**config.mk**
```make
export PLATFORM = asap7
export DESIGN_NAME = median_window_feeder
export DESIGN_NICKNAME = d
export VERILOG_FILES = /design/src/rtl/median_pkg.sv /design/src/rtl/median_window_feeder.sv
export SDC_FILE = /design/constraint.sdc
export NUM_CORES = 1
export LEC_CHECK = 0
export BUFFER_PORTS_ARGS = -buffer_cell BUFx4_ASAP7_75t_R
export CAP_MARGIN = 20
export CORE_MARGIN = 1
export CORE_UTILIZATION = 30
export CORNER = TC
export DETAILED_ROUTE_END_ITERATION = 7
export PLACE_DENSITY_LB_ADDON = 0.3
export SYNTH_ARGS = -nofsm -noshare
export SYNTH_HDL_FRONTEND = slang
export SYNTH_SLANG_ARGS = --single-unit
```
**constraint.sdc**
```tcl
# times in ps, capacitances in fF
create_clock -name clk -period 510 [get_ports clk]
set_input_delay 25.5 -clock clk [delete_from_list [all_inputs] [get_ports clk]]
set_output_delay 25.5 -clock clk [all_outputs]
set_load 2 [all_outputs]
```
**src/rtl/median_pkg.sv**
```systemverilog
// Shared types for the median datapath: sample type and window size.
// Used by the window feeder and by the downstream median/sort stages.
package median_pkg;

  typedef logic [31:0] data_t;

  // Number of taps in a median window.
  localparam int unsigned MEDIAN_N = 5;

  // Width of the window fill counter (counts 0..MEDIAN_N).
  localparam int unsigned FILL_W = 3;

endpackage

```
**src/rtl/median_window_feeder.sv**
```systemverilog
// Streaming front end for the 5-input median network.
// Collects samples into a 5-tap sliding window and presents it registered with
// valid/ready. Frames are delimited by in_last; window fill restarts per frame.
//
// Ports:
//   clk, rst            clock, asynchronous active-high reset
//   in_valid/in_ready   sample handshake; in_data sample, in_last end of frame
//   win_valid/out_ready window handshake
//   data_0..data_4      window taps, oldest to newest
//   win_last            newest tap carried in_last
//   win_idx             index of the window within its frame
//   short_frame         1-cycle pulse: frame ended before a window was formed
module median_window_feeder
  import median_pkg::*;
#(
  parameter int unsigned DATA_W = 32,
  parameter int unsigned IDX_W  = 16
) (
  input  logic              clk,
  input  logic              rst,
  input  logic              in_valid,
  output logic              in_ready,
  input  logic [DATA_W-1:0] in_data,
  input  logic              in_last,
  output logic              win_valid,
  input  logic              out_ready,
  output data_t             data_0,
  output data_t             data_1,
  output data_t             data_2,
  output data_t             data_3,
  output data_t             data_4,
  output logic              win_last,
  output logic [IDX_W-1:0]  win_idx,
  output logic              short_frame
);

  localparam logic [FILL_W-1:0] FillFull = FILL_W'(MEDIAN_N);

  data_t             tap_q [MEDIAN_N];
  data_t             tap_d [MEDIAN_N];
  logic [FILL_W-1:0] fill_q, fill_d, fill_nx;
  logic              win_valid_q, win_valid_d;
  logic              win_last_q, win_last_d;
  logic [IDX_W-1:0]  win_idx_q, win_idx_d;
  logic              short_q, short_d;
  logic              acc;

  // A held window blocks intake unless it is being consumed this cycle.
  assign in_ready = !win_valid_q || out_ready;
  assign acc      = in_valid && in_ready;
  assign fill_nx  = (fill_q >= FillFull) ? FillFull : fill_q + FILL_W'(1);

  always_comb begin
    tap_d       = tap_q;
    fill_d      = fill_q;
    win_valid_d = win_valid_q;
    win_last_d  = win_last_q;
    win_idx_d   = win_idx_q;
    short_d     = 1'b0;
    if (acc) begin
      for (int i = 0; i < MEDIAN_N - 1; i++) begin
        tap_d[i] = tap_q[i+1];
      end
      tap_d[MEDIAN_N-1] = data_t'(in_data);
      // End of frame: next sample starts filling a fresh window.
      fill_d      = in_last ? '0 : fill_nx;
      win_valid_d = (fill_nx == FillFull);
      if (fill_nx == FillFull) begin
        win_last_d = in_last;
        // fill 4->5 is the frame's first window; saturated fill means a later one.
        win_idx_d  = (fill_q == FillFull) ? win_idx_q + IDX_W'(1) : '0;
      end
      short_d = in_last && (fill_nx != FillFull);
    end else if (out_ready) begin
      win_valid_d = 1'b0;
    end
  end

  always_ff @(posedge clk or posedge rst) begin
    if (rst) begin
      for (int i = 0; i < MEDIAN_N; i++) begin
        tap_q[i] <= '0;
      end
      fill_q      <= '0;
      win_valid_q <= 1'b0;
      win_last_q  <= 1'b0;
      win_idx_q   <= '0;
      short_q     <= 1'b0;
    end else begin
      tap_q       <= tap_d;
      fill_q      <= fill_d;
      win_valid_q <= win_valid_d;
      win_last_q  <= win_last_d;
      win_idx_q   <= win_idx_d;
      short_q     <= short_d;
    end
  end

  assign data_0      = tap_q[0];
  assign data_1      = tap_q[1];
  assign data_2      = tap_q[2];
  assign data_3      = tap_q[3];
  assign data_4      = tap_q[4];
  assign win_valid   = win_valid_q;
  assign win_last    = win_last_q;
  assign win_idx     = win_idx_q;
  assign short_frame = short_q;

endmodule

```
==> impl_metrics.json, run 1 <==
{
  "drive_above_1_share_pct": 43.1,
  "wire_per_inst_um": 1.84,
  "cts_setup_buffers": 0,
  "grt_pass1_wl_um": 4070,
  "cts_resized": 0,
  "syn_avg_cell_area_um2": 0.148,
  "numClockSinks": 182,
  "finalCriticalPeriod_ps": 411,
  "hold_viol_final": 0,
  "grt_max_degree": 121,
  "insertion_delay_ps": 88,
  "synth_cell_types": 27,
  "hold_class": "in2async",
  "crit_path_max_fanout": 120,
  "synthCells": 806,
  "initial_utilization_pct": 30.4,
  "cts_hold_buf": 73,
  "clk_pin_slew_ps": 18,
  "cts_buffers": 17,
  "die_area_um2": 481,
  "grt_pass1_vias": 7674,
  "drt_wl_total_um": 2610,
  "multi_input_area_um2": 38.8,
  "critical_path_arrival_ps": 477,
  "vias_per_cell": 5.95,
  "drtPass1Iterations": 4,
  "violations": "max-slew violations",
  "hpwl_um": 1840,
  "ff2ff_setup_slack_ps": 99,
  "clk_root_buffer_cell": "BUFx4",
  "vias": 8435,
  "fp.dieW_um": 21.9,
  "worstSetupPathType": "reg2reg",
  "yosysMostFrequentCell": "INVx1",
  "synth-async-reset-ratio_pct": 100,
  "maxCapViolCount": 0,
  "final-max-slew-violation-count": 56,
  "diodes": 0,
  "fp.dieH_um": 21.9,
  "setup_viol": 0,
  "drtAntennaViolNets": 0,
  "yosys_warnings": 1,
  "grt_overflow": 0,
  "nFillCells": 1968,
  "fin_crit_sh_pct": 80.6,
  "relSlewSlack_pct": -11.4,
  "ir_drop_uv": 2540,
  "leakage_nw": 121,
  "boundaryPins": 217,
  "htreeDepth": 4,
  "port_buffers": 216,
  "ys_seq_area_share_pct": 57.9,
  "grt_setup_unrepaired": "no",
  "setup_tns_ps": 0,
  "gp_congestion": 0.540,
  "register_area_um2": 69.0,
  "total_power_w": 0.00153,
  "synthTopCellsByCount": "184 x INVx1, 182 x DFFASRHQNx1, 163 x OA21x2",
  "fp.coreArea_um2": 392,
  "yosys-top-cells-area": "DFFASRHQNx1 58%, OA21x2 14%, NAND2x1 9.7%",
  "outcome": "complete, but fails checks",
  "nets": 1296,
  "drc_errors": 0,
  "power_density_nw_per_um2": 9490,
  "endpoint_kind": "flop",
  "grt_use_total_pct": 6.67,
  "synth_ff_type": "DFFASRHQNx1",
  "required_ps": 576,
  "clock_path_buffers": 2,
  "area_growth_pct": 35.3,
  "yosys.area.top_type": "DFFASRHQNx1",
  "synth_top_area_share_pct": 57.9,
  "row_count": 73,
  "worst_pin_slew_ps": 356,
  "critPathLaunchType": "flop",
  "synth_area_um2": 119,
  "skew_ps": 5.82,
  "cts_tree": "built",
  "drt-initial-drc-count": 173,
  "timing.fmax_ghz": 2.43,
  "synth-seq-cells": 182
}
[cells in the final DEF (no fill, tap or decap), types with 4 or more instances in the layout]
cell type,count
BUFx2,74
AND3x2,5
AO31x2,5
BUFx10,18
INVx4,5
OR5x1,4
OR4x1,5
AO21x1,7
AND3x1,8
NOR2x1,7
INVx3,4
INVx1,183
BUFx4,217
DFFASRHQNx1,182
TIEHIx1,182
INVx5,5
OR3x1,8
OR2x2,36
OA21x2,163
NAND2x1,132
[worst paths after layout]
path	start	to	cells after the start
worst min-delay path	rst	data_4[16]$_DFFE_PP0P_	4
worst max register to register	win_valid$_DFFE_PP0P_	data_1[4]$_DFFE_PP0P_	4
max in group asynchronous	rst	data_2[8]$_DFFE_PP0P_	5
min in group clk	in_data[12]	data_4[12]$_DFFE_PP0P_	5
worst max-delay path	win_valid$_DFFE_PP0P_	data_1[4]$_DFFE_PP0P_	4
worst min register to register	data_1[15]$_DFFE_PP0P_	data_0[15]$_DFFE_PP0P_	2
[kinds of logic (layout without fill, tap and decap cells)]
| family | Yosys count | in the layout | synth area share (%) |
|---|---|---|---|
| AND/OR/NAND/NOR | 209 | 209 | 15.7 |
| other | 1 | 182 | 0.0367 |
| AO/OA/AOI/OAI | 185 | 185 | 16.5 |
| flip-flops | 182 | 182 | 57.9 |
| buffers and inverters | 227 | 512 | 9.59 |
| XOR/XNOR | 2 | 2 | 0.269 |
[report_power, final]
part	total (W)	internal, W	switching, W	leakage (nW)
logic	0.000589	0.000319	0.000270	80.5
clock network	0.000322	0.000153	0.000170	6.57
registers	0.000619	0.000545	0.0000737	34.2
total	0.00153	0.00102	0.000513	121
[per-layer routing]
metal / track usage (%) / share of wire (%) / wire, um
M2: 15.7 / 41 / 1060
M3: 12.2 / 45 / 1180
M4: 3.01 / 10 / 270
M5: 2.17 / 3.5 / 92
M6: 0 / 0 / 0
M7: 0 / 0 / 0
[through the flow]
step           area (um2)  worst slack [ps]  std cells  util [%]  hold WS, ps
3_3_place_gp          151               204       1313      38.6         47.7
6_report              161              99.1       1418      41.2         8.48
5_1_grt               161               130       1418      41.2         5.11
3_5_place_dp          151               198       1313      38.6         48.2
4_1_cts               161               190       1418      41.2         8.51
2_1_floorplan         127               244        987         -         22.1
[sequential cells by signal, indices dropped and copies added (netlist names)]
register,flops
data_2,32
short_frame,1
data_1,32
data_3,32
win_last,1
win_valid,1
win_idx,16
data_0,32
data_4,32
fill_q,3
[area by class of cell]
type                       count  share of cell area [%]
timing repair buffer         296                    17.6
sequential                   182                    42.8
tap                          146                    2.64
tie                          182                    4.93
inverter                     184                    5.02
clock buffer                  18                    2.13
clock inverter                14                   0.904
multi-input combinational    396                    24.0
[worst max-delay path, cell delays in order (launching register included)]
cell and delay (ps):
DFFASRHQNx1 72, OA21x2 67, BUFx10 55, NAND2x1 49
OA21x2 29
Note: power is estimated with default switching activity, not from simulation.
==> run 2, diff against run 1 <==
--- a/config.mk
+++ b/config.mk
@@ -5,6 +5,7 @@
 export SDC_FILE = /design/constraint.sdc
 export NUM_CORES = 1
 export LEC_CHECK = 0
+export ABC_AREA = 1
 export BUFFER_PORTS_ARGS = -buffer_cell BUFx4_ASAP7_75t_R
 export CAP_MARGIN = 20
 export CORE_MARGIN = 1
==> constraint.sdc (replaced) <==
# times in ps, capacitances in fF
create_clock -name clk -period 380 [get_ports clk]
set_input_delay 19 -clock clk [delete_from_list [all_inputs] [get_ports clk]]
set_output_delay 19 -clock clk [all_outputs]
set_load 2 [all_outputs]
==> run 2 against run 1 <==
The run still ends with max-slew violations unresolved. Via count decreased by 1.2%. Combinational power increased by 9.3%. Sequential power increased by 12%. Sequential share of layout area decreased by 0.70 points. Die area decreased by 1.3%. Global-route usage increased by 0.18 points. Worst setup slack got worse by 93 ps. Power increased by 19%. Routed wire length increased by 0.81%. Cell count increased by 4.8%. Utilization increased by 0.91 points. Largest power group unchanged.
==> impl_metrics.json, run 2 <==
{
  "ff2ff_setup_slack_ps": 6,
  "grt_use_total_pct": 6.85,
  "synth_ff_type": "DFFASRHQNx1",
  "cts_buffers": 17,
  "p_comb_share_pct": 35.5,
  "power_switching_share_pct": 33.5,
  "critical_path_arrival_ps": 452,
  "fin_crit_sh_pct": 98.4,
  "numClockSinks": 182,
  "setup_tns_ps": 0,
  "htreeDepth": 4,
  "p_int_w": 0.00121,
  "final_common_cell": "BUFx4",
  "cts_resized": 0,
  "skew_ps": 5.82,
  "vias_per_cell": 5.61,
  "nets": 1365,
  "synth-async-reset-ratio_pct": 100,
  "synth_top_area_share_pct": 58.7,
  "final-max-slew-violation-count": 79,
  "cts_tree": "built",
  "synth_cell_types": 19,
  "drive_above_1_share_pct": 30.7,
  "initial_utilization_pct": 30.2,
  "ir_drop_uv": 3210,
  "clock_path_buffers": 2,
  "leakage_nw": 116,
  "drtPass1Iterations": 2,
  "drt-initial-drc-count": 153,
  "grt_pass1_vias": 7736,
  "power_density_nw_per_um2": 11100,
  "area_growth_pct": 39.5,
  "wire_per_inst_um": 1.77,
  "yosysMostFrequentCell": "INVx1",
  "critPathLaunchType": "flop",
  "row_count": 73,
  "port_buffers": 216,
  "required_ps": 458,
  "ys_seq_area_share_pct": 58.7,
  "drt_wl_total_um": 2630,
  "hold_viol_final": 0,
  "yosys.area.top_type": "DFFASRHQNx1",
  "synthCells": 831,
  "violations": "max-slew violations",
  "post-place-ws_ps": 78.3,
  "outcome": "complete, but fails checks",
  "maxCapViolCount": 0,
  "grt_pass1_wl_um": 4100,
  "fp.dieH_um": 21.8,
  "fp.dieW_um": 21.8,
  "net-switching-power_w": 0.000608,
  "relSlewSlack_pct": -25.3,
  "worst_pin_slew_ps": 401,
  "die_area_um2": 475,
  "crit_path_max_fanout": 122,
  "synth_area_um2": 118,
  "syn_avg_cell_area_um2": 0.142,
  "vias": 8334,
  "grt_setup_unrepaired": "no",
  "synthTopCellsByCount": "192 x INVx1, 182 x DFFASRHQNx1, 173 x AO21x1",
  "setup_viol": 0,
  "worstSetupPathType": "reg2reg",
  "fp.coreArea_um2": 390,
  "diodes": 0,
  "drc_errors": 0,
  "gp_congestion": 0.540,
  "yosys_warnings": 1,
  "yosys-top-cells-area": "DFFASRHQNx1 59%, AO21x1 13%, NOR2x1 11%",
  "clkPwrFrac_pct": 26.2,
  "timing.fmax_ghz": 2.68,
  "hpwl_um": 1910,
  "boundaryPins": 217,
  "clk_pin_slew_ps": 19,
  "finalCriticalPeriod_ps": 374,
  "timing.final.ws_setup_ps": 6.20,
  "grt_overflow": 0,
  "final_cell_mix": "217 x BUFx4, 191 x INVx1, 182 x DFFASRHQNx1, 182 x TIEHIx1, 173 x AO21x1",
  "grt_max_degree": 142,
  "drtAntennaViolNets": 0,
  "synth-seq-cells": 182,
  "clk_root_buffer_cell": "BUFx4",
  "endpoint_kind": "flop",
  "hold_class": "in2async",
  "sequentialPowerShare_pct": 38.3,
  "insertion_delay_ps": 88
}
## run 2: changes by cell type after synthesis, sizes merged, moves of 10 or more
cell / delta
AND2: +38
AO21: +165
INV: +10
NAND2: -115
NOR2: +147
OA21: -161
OR2: -36
## run 2: power by group through the flow
stage,registers (W),logic (W),clock network (W)
after global placement,0.000707,0.000617,0
after floorplan,0.000695,0.000363,0
after detailed placement,0.000707,0.000619,0
after CTS,0.000696,0.000649,0.000485
final,0.000695,0.000644,0.000476
after global routing,0.000703,0.000678,0.000504
## run 2: path summary, 6_finish.rpt
| path | startpoint | to | depth (start not counted) |
|---|---|---|---|
| max | win_valid$_DFFE_PP0P_ | data_1[28]$_DFFE_PP0P_ | 4 |
| min | rst | data_2[20]$_DFFE_PP0P_ | 5 |
| max reg2reg | win_valid$_DFFE_PP0P_ | data_1[28]$_DFFE_PP0P_ | 4 |
| min reg2reg | data_0[21]$_DFFE_PP0P_ | data_0[21]$_DFFE_PP0P_ | 2 |
| max in group asynchronous | rst | data_3[0]$_DFFE_PP0P_ | 6 |
| min in group clk | in_data[16] | data_4[16]$_DFFE_PP0P_ | 5 |
## run 2: cell type report
| type | count | area (um2) |
|---|---|---|
| multi-input combinational | 418 | 37.4 |
| tie | 182 | 7.96 |
| clock inverter | 7 | 0.685 |
| fill | 2002 | 226 |
| tap | 146 | 4.26 |
| clock buffer | 24 | 4.64 |
| sequential | 182 | 69.0 |
| timing repair buffer | 333 | 31.5 |
| inverter | 194 | 8.57 |
## run 2: cell families (layout without fill, tap and decap cells)
family / count (synthesis) / in the layout / share of synthesized area [%]
xor gates and xnor gates: 1 / 1 / 0.136
and+or+nand+nor: 231 / 231 / 17.6
other: 1 / 182 / 0.0372
buffers and inverters: 230 / 558 / 9.47
DFF: 182 / 182 / 58.7
AOI/OAI and AO/OA: 186 / 186 / 14.1
## run 2: routing by layer
| layer | global-route usage (%) | up-vias | wire [um] |
|---|---|---|---|
| M1 | - | 3291 | - |
| M2 | 15.2 | 4488 | 1070 |
| M3 | 13.5 | 397 | 1270 |
| M4 | 2.58 | 158 | 168 |
| M5 | 2.53 | 0 | 118 |
| M6 | 0 | 0 | 0 |
| M7 | 0 | - | 0 |
## run 2: through the flow
| step | utilization [%] | instances | hold slack [ps] | instance area (um2) | total power (W) |
|---|---|---|---|---|---|
| after floorplan | - | 1012 | 21.3 | 126 | 0.00106 |
| after global placement | 38.6 | 1346 | 51.2 | 150 | 0.00132 |
| after detailed placement | 38.6 | 1346 | 51.2 | 150 | 0.00133 |
| after CTS | 42.0 | 1484 | 3.43 | 163 | 0.00183 |
| after global routing | 42.1 | 1486 | 0.460 | 164 | 0.00188 |
| final | 42.1 | 1486 | 1.98 | 164 | 0.00181 |
## run 2: repair_timing
item / in CTS / in global routing
hold buffers: 107 / 1
setup endpoints to repair: 0 / 0
endpoints found under the hold margin: 133 / 5
setup buffers: 0 / 0
## run 2: critical path, cell delays in order, from the launching register on
cell	delay [ps]
DFFASRHQNx1	73
OAI21x1	43
BUFx10	44
NOR2x1	48
AO21x1	32
